<file path="config.mk">
export PLATFORM = asap7
export DESIGN_NAME = float_to_fixed_arbiter
export DESIGN_NICKNAME = d
export VERILOG_FILES = /design/src/rtl/float_to_fixed_arbiter.sv
export SDC_FILE = /design/constraint.sdc
export NUM_CORES = 1
export LEC_CHECK = 0
export ABC_AREA = 0
export BUFFER_PORTS_ARGS = -buffer_cell BUFx3_ASAP7_75t_R
export CAP_MARGIN = 10
export CORE_MARGIN = 1.5
export CORE_UTILIZATION = 50
export CORNER = BC
export DETAILED_ROUTE_END_ITERATION = 8
export PLACE_DENSITY = 0.79
export SYNTH_ARGS = -nofsm -noshare
export SYNTH_HDL_FRONTEND = slang
export SYNTH_SLANG_ARGS = --single-unit
</file>
<file path="constraint.sdc">
# times in ps, capacitances in fF
create_clock -name clk -period 220 [get_ports clk]
set_clock_uncertainty 5 [all_clocks]
set_input_delay 0 -clock clk [delete_from_list [all_inputs] [get_ports clk]]
set_output_delay 0 -clock clk [all_outputs]
set_load 2 [all_outputs]
</file>
<file path="src/rtl/float_to_fixed_arbiter.sv">
// Round-robin share of one float-to-fixed converter with tagged result FIFO.
// Define FLOAT_TO_FIXED_ARB_SPECIAL_FLAG_EN to carry the Inf/NaN flag.
module float_to_fixed_arbiter #(
  parameter int NUM_REQ     = 4,
  parameter int FIXED_WIDTH = 12,
  parameter int CONV_LAT    = 3,
  parameter int FIFO_DEPTH  = 8
) (
  input  logic                       clk,
  input  logic                       rst,
  input  logic [NUM_REQ-1:0]         req_valid,
  input  logic [NUM_REQ*32-1:0]      req_data,
  output logic [NUM_REQ-1:0]         req_ready,
  output logic [31:0]                conv_a,
  input  logic [FIXED_WIDTH-1:0]     conv_q,
  output logic                       res_valid,
  input  logic                       res_ready,
  output logic [$clog2(NUM_REQ)-1:0] res_id,
  output logic [FIXED_WIDTH-1:0]     res_q,
  output logic                       res_flag,
  output logic                       busy
);
  localparam int IDW = $clog2(NUM_REQ);
  localparam int AW  = $clog2(FIFO_DEPTH);
  localparam int CW  = AW + 1;
  localparam int UW  = $clog2(FIFO_DEPTH + CONV_LAT + 1);

  logic [IDW-1:0]         r_rr;
  logic [IDW-1:0]         w_gid;
  logic [2*NUM_REQ-1:0]   w_dbl;
  logic                   w_hit;
  logic                   w_room;
  logic                   w_issue;
  int                     w_j;
  logic [UW-1:0]          w_infl;

  logic [CONV_LAT-1:0]    r_vld;
  logic [IDW-1:0]         r_tid [CONV_LAT];

  logic [IDW-1:0]         r_fid [FIFO_DEPTH];
  logic [FIXED_WIDTH-1:0] r_fq  [FIFO_DEPTH];
  logic [AW-1:0]          r_wp;
  logic [AW-1:0]          r_rp;
  logic [CW-1:0]          r_cnt;
  logic                   w_push;
  logic                   w_pop;

  // Rotate the request vector so the search starts at rr_ptr.
  always_comb begin
    w_hit = 1'b0;
    w_j   = 0;
    w_dbl = {req_valid, req_valid} >> r_rr;
    for (int k = 0; k < NUM_REQ; k++) begin
      if (!w_hit && w_dbl[k]) begin
        w_hit = 1'b1;
        w_j   = int'(r_rr) + k;
      end
    end
    if (w_j >= NUM_REQ) w_j = w_j - NUM_REQ;
    w_gid = IDW'(w_j);
  end

  // Outstanding = FIFO entries plus in-flight tags; pops are not credited.
  always_comb begin
    w_infl = '0;
    for (int i = 0; i < CONV_LAT; i++) begin
      w_infl = w_infl + UW'(r_vld[i]);
    end
  end

  assign w_room  = (w_infl + UW'(r_cnt)) < UW'(FIFO_DEPTH);
  assign w_issue = w_hit && w_room && !rst;

  always_comb begin
    req_ready = '0;
    conv_a    = '0;
    for (int i = 0; i < NUM_REQ; i++) begin
      if (w_issue && (w_gid == IDW'(i))) begin
        req_ready[i] = 1'b1;
        conv_a       = req_data[32*i +: 32];
      end
    end
  end

  always_ff @(posedge clk or posedge rst) begin
    if (rst) begin
      r_rr <= '0;
    end else if (w_issue) begin
      r_rr <= (w_gid == IDW'(NUM_REQ - 1)) ? '0 : w_gid + IDW'(1);
    end
  end

  always_ff @(posedge clk or posedge rst) begin
    if (rst) begin
      r_vld <= '0;
      for (int i = 0; i < CONV_LAT; i++) r_tid[i] <= '0;
    end else begin
      r_vld[0] <= w_issue;
      r_tid[0] <= w_gid;
      for (int i = 1; i < CONV_LAT; i++) begin
        r_vld[i] <= r_vld[i-1];
        r_tid[i] <= r_tid[i-1];
      end
    end
  end

  assign w_push    = r_vld[CONV_LAT-1];
  assign res_valid = (r_cnt != '0);
  assign w_pop     = res_valid && res_ready;

  always_ff @(posedge clk or posedge rst) begin
    if (rst) begin
      r_wp  <= '0;
      r_rp  <= '0;
      r_cnt <= '0;
    end else begin
      if (w_push) r_wp <= r_wp + AW'(1);
      if (w_pop)  r_rp <= r_rp + AW'(1);
      case ({w_push, w_pop})
        2'b10:   r_cnt <= r_cnt + CW'(1);
        2'b01:   r_cnt <= r_cnt - CW'(1);
        default: r_cnt <= r_cnt;
      endcase
    end
  end

  always_ff @(posedge clk) begin
    if (w_push) begin
      r_fid[r_wp] <= r_tid[CONV_LAT-1];
      r_fq[r_wp]  <= conv_q;
    end
  end

  assign res_id = res_valid ? r_fid[r_rp] : '0;
  assign res_q  = res_valid ? r_fq[r_rp]  : '0;
  assign busy   = (|r_vld) || res_valid;

`ifdef FLOAT_TO_FIXED_ARB_SPECIAL_FLAG_EN
  logic                  w_flag;
  logic [CONV_LAT-1:0]   r_tfl;
  logic [FIFO_DEPTH-1:0] r_ffl;

  assign w_flag = &conv_a[30:23];

  always_ff @(posedge clk or posedge rst) begin
    if (rst) begin
      r_tfl <= '0;
    end else begin
      r_tfl[0] <= w_flag;
      for (int i = 1; i < CONV_LAT; i++) r_tfl[i] <= r_tfl[i-1];
    end
  end

  always_ff @(posedge clk) begin
    if (w_push) r_ffl[r_wp] <= r_tfl[CONV_LAT-1];
  end

  assign res_flag = res_valid && r_ffl[r_rp];
`else
  assign res_flag = 1'b0;
`endif

  always_ff @(posedge clk) begin
    if (!rst) begin
      a_no_ovf: assert (!(w_push && (r_cnt == CW'(FIFO_DEPTH))));
    end
  end
endmodule

</file>
==> results of run 1 <==
per-stage QoR:
step           hold slack [ps]  TNS, ps
2_1_floorplan            -1.42    -37.8
3_3_place_gp              16.3   -0.183
3_5_place_dp              16.3    -2.84
4_1_cts                  0.186    -2493
5_1_grt                   1.87    -2892
6_report                 0.875    -2532
state kept, by name, indices dropped and copies added, names as in the netlist:
signal / cells
r_fq: 96
r_fid: 16
r_tid: 6
r_cnt: 4
r_rp: 3
r_vld: 3
r_wp: 3
r_rr: 2
worst max path at each step:
stage	cells after the start	end	from
floorplan	9	r_cnt[3]	r_cnt[2]
global placement	8	r_cnt[3]	r_cnt[1]
detailed placement	8	r_cnt[3]	r_cnt[0]
CTS	9	conv_a[12]	r_cnt[0]
global route	9	conv_a[18]	r_cnt[0]
finish	9	conv_a[30]	r_cnt[0]
layer usage:
metal	share of wire	vias up	global-route usage
M4	0.17	100	0.0737
M7	0	-	0
M2	0.32	4833	0.211
M1	-	3581	-
M5	0.038	0	0.0326
M6	0	0	0
M3	0.48	690	0.217
kinds of logic (layout without fill, tap and decap cells):
group	after synthesis	in the layout	share of synthesized area
and+or+nand+nor	308	308	0.247
AOI/OAI and AO/OA	257	257	0.281
buffers and inverters	160	462	0.0874
DFF	133	133	0.366
xor gates and xnor gates	9	9	0.0130
adders and majority gates	3	3	0.00486
other	2	22	0.000788
report_power, final:
part | switching (uW) | leakage (uW) | internal (uW)
Combinational | 1720 | 0.0720 | 2320
Sequential | 374 | 0.0197 | 1750
Clock | 371 | 0.00519 | 665
layout by cell type (no fill, tap or decap), drive strengths merged, types with 4 or more instances in the layout:
cell type  synthesis  final
AND3              83     83
NOR2              66     66
AO21              66     66
OA21              61     61
NAND2            112    112
OR2                4      4
OA31              32     32
XNOR2              7      7
OR3               34     34
BUF               72    365
TIEHI              1     21
INV               88     97
AO22              32     32
DFFASRHQN         21     21
OA211             58     58
DFFHQN           112    112
Yosys cell counts, types with 2 or more instances:
cell type      n  area, sq um
AND2x2         3        0.262
INVx2          2        0.117
BUFx3          7        0.612
NAND2x1      112         9.80
OA31x2        32         7.00
FAx1           2        0.408
XNOR2x2        7         1.12
AND3x1        81         7.09
OR4x1          2        0.204
BUFx2         61         4.45
OA211x2       58         6.77
BUFx6f         3        0.437
AO32x1         2        0.233
DFFASRHQNx1   21         7.96
OR2x2          4        0.350
DFFHQNx1     112         32.7
XOR2x2         2        0.321
OA21x2        61         6.23
INVx1         85         3.72
AO21x1        66         5.77
NOR2x1        65         5.69
AO22x1        32         4.20
OR3x1         34         2.97
AND4x1         3        0.306
cell type report:
cell class,count,area (sq um)
clock inverters,4,0.350
clock buffers,26,5.21
repair inverters,5,0.496
tie cells,22,0.962
inverters,88,3.99
repair buffers,339,33.2
multi-input cells,577,61.2
flip-flops and latches,133,40.6
well taps,108,3.15
fillers,1033,67.3
critical path, cell delays in order, from the launching register on:
cell         delay, ps
DFFASRHQNx1         43
BUFx3               19
MAJx2               20
OR3x1               25
AOI211x1            23
NOR2x2              19
BUFx3               19
INVx4                9
OA31x2              22
BUFx3               14
timing repair:
item | CTS | global route
setup buffers | 10 | 4
setup endpoints to repair | 51 | 53
hold buffers | 74 | 0
hold endpoints to repair | 126 | 0
cloned | 15 | 3
pin swaps | 47 | 24
resized for setup | 35 | 26
==> impl_metrics.env, run 1 <==
export IMPL_route_m4_wl_microns=498
export IMPL_grt_overflow=0
export IMPL_drtAntennaViolNets=0
export IMPL_firstDrtPassIters=4
export IMPL_drv_cap=0
export IMPL_drt_iter0_markers=169
export IMPL_p_leak_uw=0.0969
export IMPL_cp_max_fo=9
export IMPL_syn_to_final_growth_pct=34.5
export IMPL_clk_pin_slew_ps=12
export IMPL_ctsRootBufferMaster="BUFx4"
export IMPL_post_drt_wl_per_cell_microns=2.27
export IMPL_core_sq_um=217
export IMPL_routed_via_density=7.07
export IMPL_reg2reg_slack_ps=-4
export IMPL_worstReg2RegStart="r_cnt[0]"
export IMPL_fin_crit_sh=1.29
export IMPL_r2r_end="r_cnt[3]"
export IMPL_crit_type="reg -> out"
export IMPL_endpoint_kind="output pin"
export IMPL_synth_cell_types=39
export IMPL_syn_cell_area_sq_um=111
export IMPL_avgSynthCellArea_sq_um=0.127
export IMPL_drive_gt1_frac=0.472
export IMPL_placed_area_sq_um=131
export IMPL_num_rows=54
export IMPL_setup_slack_ps=-62.9
export IMPL_wirelength_microns=2960
export IMPL_power_total_uw=7200
export IMPL_htree_levels=4
export IMPL_yosys_most_used_dff="DFFHQNx1"
export IMPL_m2_length_microns=938
export IMPL_post_route_cell_area_sq_um=149
export IMPL_setup_violations=51
export IMPL_grt_pass1_vias=8710
export IMPL_rr_worst_depth=8
export IMPL_diodes=0
export IMPL_grt_first_pass_wirelength_microns=4490
export IMPL_start_util=0.512
export IMPL_slew_violations=0
export IMPL_yosysSeqAreaShare=0.366
export IMPL_track_usage=0.109
export IMPL_dpl_worst_slack_ps=-2.84
export IMPL_status="finished, violations left"
export IMPL_cp_required_ps=215
export IMPL_tightestPinTransition_ps=103
export IMPL_ios=200
export IMPL_min_path_type="in -> async"
export IMPL_drc=0
export IMPL_synthArstFlopShare=0.158
export IMPL_cts_sinks=133
export IMPL_place_gp_congestion=0.589
export IMPL_post_route_util=0.689
export IMPL_crit_arrival_ps=278
export IMPL_violations="negative setup slack"
export IMPL_clock_latency_ps=61
export IMPL_dr_total_vias=9204
export IMPL_relSlewSlack=0.679
export IMPL_rsz0062_at_grt="true"
export IMPL_io_buffers=198
export IMPL_powerDensity_nw_per_um2=48300
export IMPL_clock_fmax_ghz=3.53
export IMPL_cts_buffer_depth=2
export IMPL_nets=1332
export IMPL_ys_warn_count=1
export IMPL_startpoint_type="flip-flop"
export IMPL_period_minus_slack_ps=283
export IMPL_synth_cells=872
export IMPL_fp_dieH_microns=17.9
export IMPL_dp_cells=1167
export IMPL_die_area_sq_um=320
export IMPL_stdcell_count=1302
export IMPL_cts_tree="built"
export IMPL_ir_worst_vdd_mv=18.4
export IMPL_timing_hold_violations_final=0
export IMPL_die_x_microns=17.9
export IMPL_cts_buffers=17
export IMPL_grt_start_max_net_pins=37
export IMPL_place_detailed_hpwl_microns=1910
export IMPL_wl_m3_microns=1410
export IMPL_ys_seq_elements=133
Note: power is estimated with default switching activity, not from simulation.
==> inputs of run 2 (changes only) <==
CORE_ASPECT_RATIO = 1.1   (was default)
GPL_TIMING_DRIVEN = 0   (was default)
==> run 2 against run 1 <==
Net effect:
- the run still ends with negative setup slack unresolved
- fmax up 1.7%
- count of clock-buffer cells in the layout rose by 1
- via count increased by 2.2%
- cell count is 1.9% higher
- combinational power hardly changed
- power grew 2.5%
- global-route usage rose by 0.12 points
- critical path depth unchanged
- critical path type unchanged
- highest routed layer unchanged
==> impl_metrics.env, run 2 (same netlist as run 1, synthesis figures left out) <==
export IMPL_setup_violations=54
export IMPL_clk_pin_slew_ps=12
export IMPL_num_rows=57
export IMPL_pwr_share_seq=0.286
export IMPL_nFillCells=1013
export IMPL_dr_total_vias=9402
export IMPL_largest_register="r_fq"
export IMPL_grt_pass1_vias=8728
export IMPL_holdWs_ps=0.581
export IMPL_drt_iter0_markers=147
export IMPL_startpoint_type="flip-flop"
export IMPL_place_detailed_hpwl_microns=2220
export IMPL_slew_violations=0
export IMPL_wirelength_microns=3030
export IMPL_stdcell_count=1327
export IMPL_rsz0062_at_grt="true"
export IMPL_drv_cap=0
export IMPL_busiest_layer="M3"
export IMPL_start_util=0.510
export IMPL_ctsRootBufferMaster="BUFx4"
export IMPL_m3_usage=0.229
export IMPL_clock_power_share=0.163
export IMPL_drtAntennaViolNets=0
export IMPL_grt_overflow=0
export IMPL_p_sw_frac=0.338
export IMPL_post_drt_wl_per_cell_microns=2.28
export IMPL_grt_start_max_net_pins=22
export IMPL_place_gp_congestion=0.567
export IMPL_dp_cells=1204
export IMPL_post_route_util=0.699
export IMPL_cts_sinks=133
export IMPL_reg_top3="r_fq (96), r_fid (16), r_tid (6)"
export IMPL_cts_buffer_depth=2
export IMPL_relSlewSlack=0.781
export IMPL_violations="negative setup slack"
export IMPL_power_total_uw=7380
export IMPL_clock_fmax_ghz=3.59
export IMPL_cts_tree="built"
export IMPL_track_usage=0.110
export IMPL_timing_hold_violations_final=0
export IMPL_fin_crit_sh=1.26
export IMPL_drc=0
export IMPL_core_sq_um=218
export IMPL_m2_usage=0.211
export IMPL_p_comb_frac=0.551
export IMPL_htree_levels=4
export IMPL_p_leak_uw=0.101
export IMPL_routed_via_density=7.09
export IMPL_ios=200
export IMPL_rr_worst_depth=9
export IMPL_p_int_uw=4890
export IMPL_tightestPinTransition_ps=70.1
export IMPL_fp_dieH_microns=18.6
export IMPL_period_minus_slack_ps=278
export IMPL_layout_common_cells="198 x BUFx3, 112 x DFFHQNx1, 110 x NAND2x1, 92 x BUFx2"
export IMPL_ir_worst_vdd_mv=15.7
export IMPL_die_area_sq_um=320
export IMPL_cts_buffers=17
export IMPL_nets=1349
export IMPL_cp_max_fo=7
export IMPL_crit_arrival_ps=273
export IMPL_clock_latency_ps=64
export IMPL_setup_slack_ps=-58.2
export IMPL_tns_ps=-2434
export IMPL_cp_required_ps=215
export IMPL_use_m4=0.0503
export IMPL_p_sw_uw=2490
export IMPL_syn_to_final_growth_pct=37.2
export IMPL_status="finished, violations left"
export IMPL_crit_type="reg -> out"
export IMPL_critPathLaunch="r_vld[2]"
export IMPL_min_path_type="in -> async"
export IMPL_endpoint_kind="output pin"
export IMPL_drive_gt1_frac=0.477
export IMPL_die_x_microns=17.2
export IMPL_grt_first_pass_wirelength_microns=4490
export IMPL_io_buffers=198
export IMPL_firstDrtPassIters=5
export IMPL_worstReg2RegStart="r_cnt[1]"
export IMPL_final_common_cell="BUFx3"
export IMPL_powerDensity_nw_per_um2=48500
export IMPL_diodes=0
export IMPL_largest_reg_flops=96
==> run 2: changes by cell type in the layout (fill, tap and decap cells not counted), moves of 3 or more <==
cell	delta
BUFx10	-3
BUFx2	+16
BUFx12f	+11
NAND2x1	+6
BUFx3	-20
BUFx6f	+20
BUFx4f	+3
NAND2x2	-6
BUFx16f	-5
==> run 2: what timing repair did <==
action / CTS / global route
endpoints found under the setup margin: 53 / 120
hold endpoints to repair: 126 / 0
setup buffers: 18 / 2
hold buffers: 64 / 0
pin swaps: 47 / 38
resized for setup: 120 / 37
cloned: 7 / 3
==> run 2: per-stage QoR <==
| step | worst slack [ps] | cell area, sq um |
|---|---|---|
| after floorplan | -28.7 | 112 |
| after global placement | -39.2 | 133 |
| after detailed placement | -40.7 | 133 |
| after CTS | -56.0 | 151 |
| after global routing | -66.8 | 152 |
| final | -58.2 | 152 |
==> run 2: per-layer routing <==
metal | share of wire | wire length [microns] | vias to the layer above
M1 | - | - | 3617
M2 | 0.33 | 987 | 4943
M3 | 0.49 | 1480 | 682
M4 | 0.12 | 359 | 160
M5 | 0.064 | 194 | 0
M6 | 0 | 0 | 0
M7 | 0 | 0 | -
==> run 2: worst paths after layout <==
path	end	slack, ps
setup / recovery	conv_a[6]	-58
hold / removal	r_cnt[0]	0.6
setup reg to reg	r_cnt[3]	-28
hold reg to reg	r_tid[2]	24
max in group asynchronous	r_tid[3]	186
min in group clk	r_fq[3][11]	4
==> run 2: worst max-delay path, cell delays in order (launching register included) <==
cell         delay, ps
DFFASRHQNx1         46
BUFx6f              15
OR2x2               13
OA22x2              18
AND5x2              34
NOR2x2              14
INVx5               14
BUFx6f              16
OA31x2              22
BUFx6f              13
==> run 2: final cells by class <==
cell class,instances,area (sq um),share of cell area
Buffer,69,8.27,0.0543
Clock buffer,27,6.17,0.0405
Clock inverter,5,0.423,0.00278
Inverter,88,4.04,0.0265
Multi-Input combinational cell,577,60.9,0.400
Sequential cell,133,40.6,0.267
Tap cell,114,3.32,0.0218
Tie cell,22,0.962,0.00632
Timing Repair Buffer,291,27.4,0.180
Timing Repair inverter,1,0.0875,0.000575
==> run 2: power groups by stage <==
stage	clock [uW]	sequential, uW	combinational [uW]
after CTS	1200	2110	3980
after floorplan	0	2110	2790
after global placement	0	2140	3440
after global routing	1230	2140	4190
after detailed placement	0	2140	3470
final	1200	2110	4060
==> inputs of run 3 (changes only) <==
BUFFER_PORTS_ARGS = -buffer_cell BUFx2_ASAP7_75t_R   (was -buffer_cell BUFx3_ASAP7_75t_R)
GPL_TIMING_DRIVEN = default   (was 0)
==> run 3 against run 2 <==
Net effect:
- the run still ends with negative setup slack unresolved
- first-iteration DRC count increased by 18%
- sequential cell count unchanged
- register-to-register slack improved by 7 ps
- utilization shrank 2.4 points
- die area stayed put
- critical path depth fell by 2
- power down 2.9%
- routed wire length is 3.2% lower
- via count fell by 1.5%
- sequential share of layout area increased by 0.95 points
- sequential power about the same
- critical path type unchanged
==> impl_metrics.env, run 3 (same netlist as run 1, synthesis figures left out) <==
export IMPL_grt_start_max_net_pins=36
export IMPL_routed_via_density=7.05
export IMPL_io_buffers=198
export IMPL_status="finished, violations left"
export IMPL_dr_total_vias=9257
export IMPL_worstReg2RegStart="r_cnt[0]"
export IMPL_drv_cap=0
export IMPL_final_common_cell="BUFx2"
export IMPL_post_drt_wl_per_cell_microns=2.23
export IMPL_endpoint_kind="output pin"
export IMPL_ctsRootBufferMaster="BUFx4"
export IMPL_place_detailed_hpwl_microns=1830
export IMPL_startpoint_type="flip-flop"
export IMPL_powerDensity_nw_per_um2=48800
export IMPL_diodes=0
export IMPL_core_sq_um=218
export IMPL_grt_overflow=0
export IMPL_use_m4=0.0513
export IMPL_slew_violations=0
export IMPL_cp_max_fo=33
export IMPL_track_usage=0.107
export IMPL_cts_buffers=17
export IMPL_clock_latency_ps=62
export IMPL_largest_register="r_fq"
export IMPL_layout_common_cells="253 x BUFx2, 112 x DFFHQNx1, 106 x NAND2x1, 82 x INVx1, 81 x AND3x1"
export IMPL_stdcell_count=1313
export IMPL_placed_area_sq_um=128
export IMPL_setup_violations=53
export IMPL_largest_reg_flops=96
export IMPL_drt_iter0_markers=174
export IMPL_timing_hold_violations_final=0
export IMPL_nets=1336
export IMPL_violations="negative setup slack"
export IMPL_crit_arrival_ps=272
export IMPL_p_int_uw=4710
export IMPL_m3_usage=0.215
export IMPL_m2_usage=0.212
export IMPL_pwr_share_seq=0.297
export IMPL_reg_top3="r_fq (96), r_fid (16), r_tid (6)"
export IMPL_cts_sinks=133
export IMPL_min_path_type="in -> reg"
export IMPL_place_gp_congestion=0.563
export IMPL_syn_to_final_growth_pct=32.5
export IMPL_drtAntennaViolNets=0
export IMPL_p_sw_uw=2450
export IMPL_dp_cells=1166
export IMPL_tns_ps=-2309
export IMPL_firstDrtPassIters=4
export IMPL_fp_dieH_microns=18.6
export IMPL_wirelength_microns=2930
export IMPL_period_minus_slack_ps=277
export IMPL_p_comb_frac=0.552
export IMPL_drc=0
export IMPL_start_util=0.510
export IMPL_clk_pin_slew_ps=11
export IMPL_ir_worst_vdd_mv=16.2
export IMPL_post_route_util=0.675
export IMPL_setup_slack_ps=-56.9
export IMPL_die_x_microns=17.2
export IMPL_p_sw_frac=0.342
export IMPL_relSlewSlack=0.687
export IMPL_crit_type="reg -> out"
export IMPL_dpl_worst_slack_ps=-4.44
export IMPL_critPathLaunch="r_rr[1]"
export IMPL_drive_gt1_frac=0.473
export IMPL_fin_crit_sh=1.26
export IMPL_ios=200
export IMPL_busiest_layer="M3"
export IMPL_cts_tree="built"
export IMPL_grt_first_pass_wirelength_microns=4410
export IMPL_clock_fmax_ghz=3.61
export IMPL_grt_pass1_vias=8543
export IMPL_p_leak_uw=0.0928
export IMPL_num_rows=57
export IMPL_min_from="conv_q[7]"
export IMPL_htree_levels=4
export IMPL_post_route_cell_area_sq_um=147
export IMPL_cp_required_ps=215
export IMPL_tightestPinTransition_ps=100
export IMPL_cts_buffer_depth=2
export IMPL_die_area_sq_um=320
export IMPL_clock_power_share=0.151
export IMPL_rsz0062_at_grt="true"
## run 3: changes by cell type in the layout (fill, tap and decap cells not counted), sizes merged
cell  change
INV       +1
BUF      -15
## run 3: final timing paths
path / to / slack, ps / depth (start not counted)
worst max-delay path: conv_a[10] / -57 / 7
worst min-delay path: r_fq[4][7] / 4 / 6
worst max register to register: r_cnt[3] / -21 / 9
worst min register to register: r_tid[1] / 24 / 1
max in group asynchronous: r_tid[0] / 150 / 9
min in group asynchronous: r_tid[1] / 13 / 8
## run 3: final cells by class
| cell class | instances | area [sq um] |
|---|---|---|
| inverters | 88 | 4.01 |
| clock buffers | 28 | 5.60 |
| repair buffers | 344 | 30.9 |
| multi-input cells | 577 | 61.0 |
| clock inverters | 3 | 0.248 |
| repair inverters | 4 | 0.335 |
| tie cells | 22 | 0.962 |
| well taps | 114 | 3.32 |
| flip-flops and latches | 133 | 40.6 |
| fillers | 1038 | 70.7 |
## run 3: routing by layer
metal | vias up | routed length [microns]
M7 | - | 0
M4 | 156 | 394
M2 | 4849 | 934
M3 | 659 | 1420
M5 | 2 | 181
M6 | 0 | 0
M1 | 3591 | -
## run 3: repair_timing
item | 4_1_cts | 5_1_grt
cloned | 16 | 2
endpoints found under the setup margin | 51 | 56
endpoints found under the hold margin | 124 | 0
pin swaps | 38 | 26
setup buffers | 17 | 7
resized for setup | 68 | 26
hold buffers | 76 | 0
## run 3: power by group through the flow
stage / clock network [uW] / registers [uW] / logic, uW
after floorplan: 0 / 2110 / 2790
after global placement: 0 / 2140 / 3240
after detailed placement: 0 / 2150 / 3270
after CTS: 1080 / 2120 / 3870
after global routing: 1110 / 2150 / 4110
final: 1080 / 2130 / 3960
## run 3: critical path, cell delays in order (launching register included)
cell         delay, ps
DFFASRHQNx1         55
INVx2               17
AO32x1              22
AO32x1              22
BUFx6f              18
AO22x1              28
OA31x2              23
BUFx3               13
## run 3: stage by stage
step                hold WS (ps)  total power, uW
global route                2.29             7380
detailed placement          4.08             5410
CTS                         1.45             7080
floorplan                  -1.42             4900
global placement            3.98             5390
finish                      3.75             7170
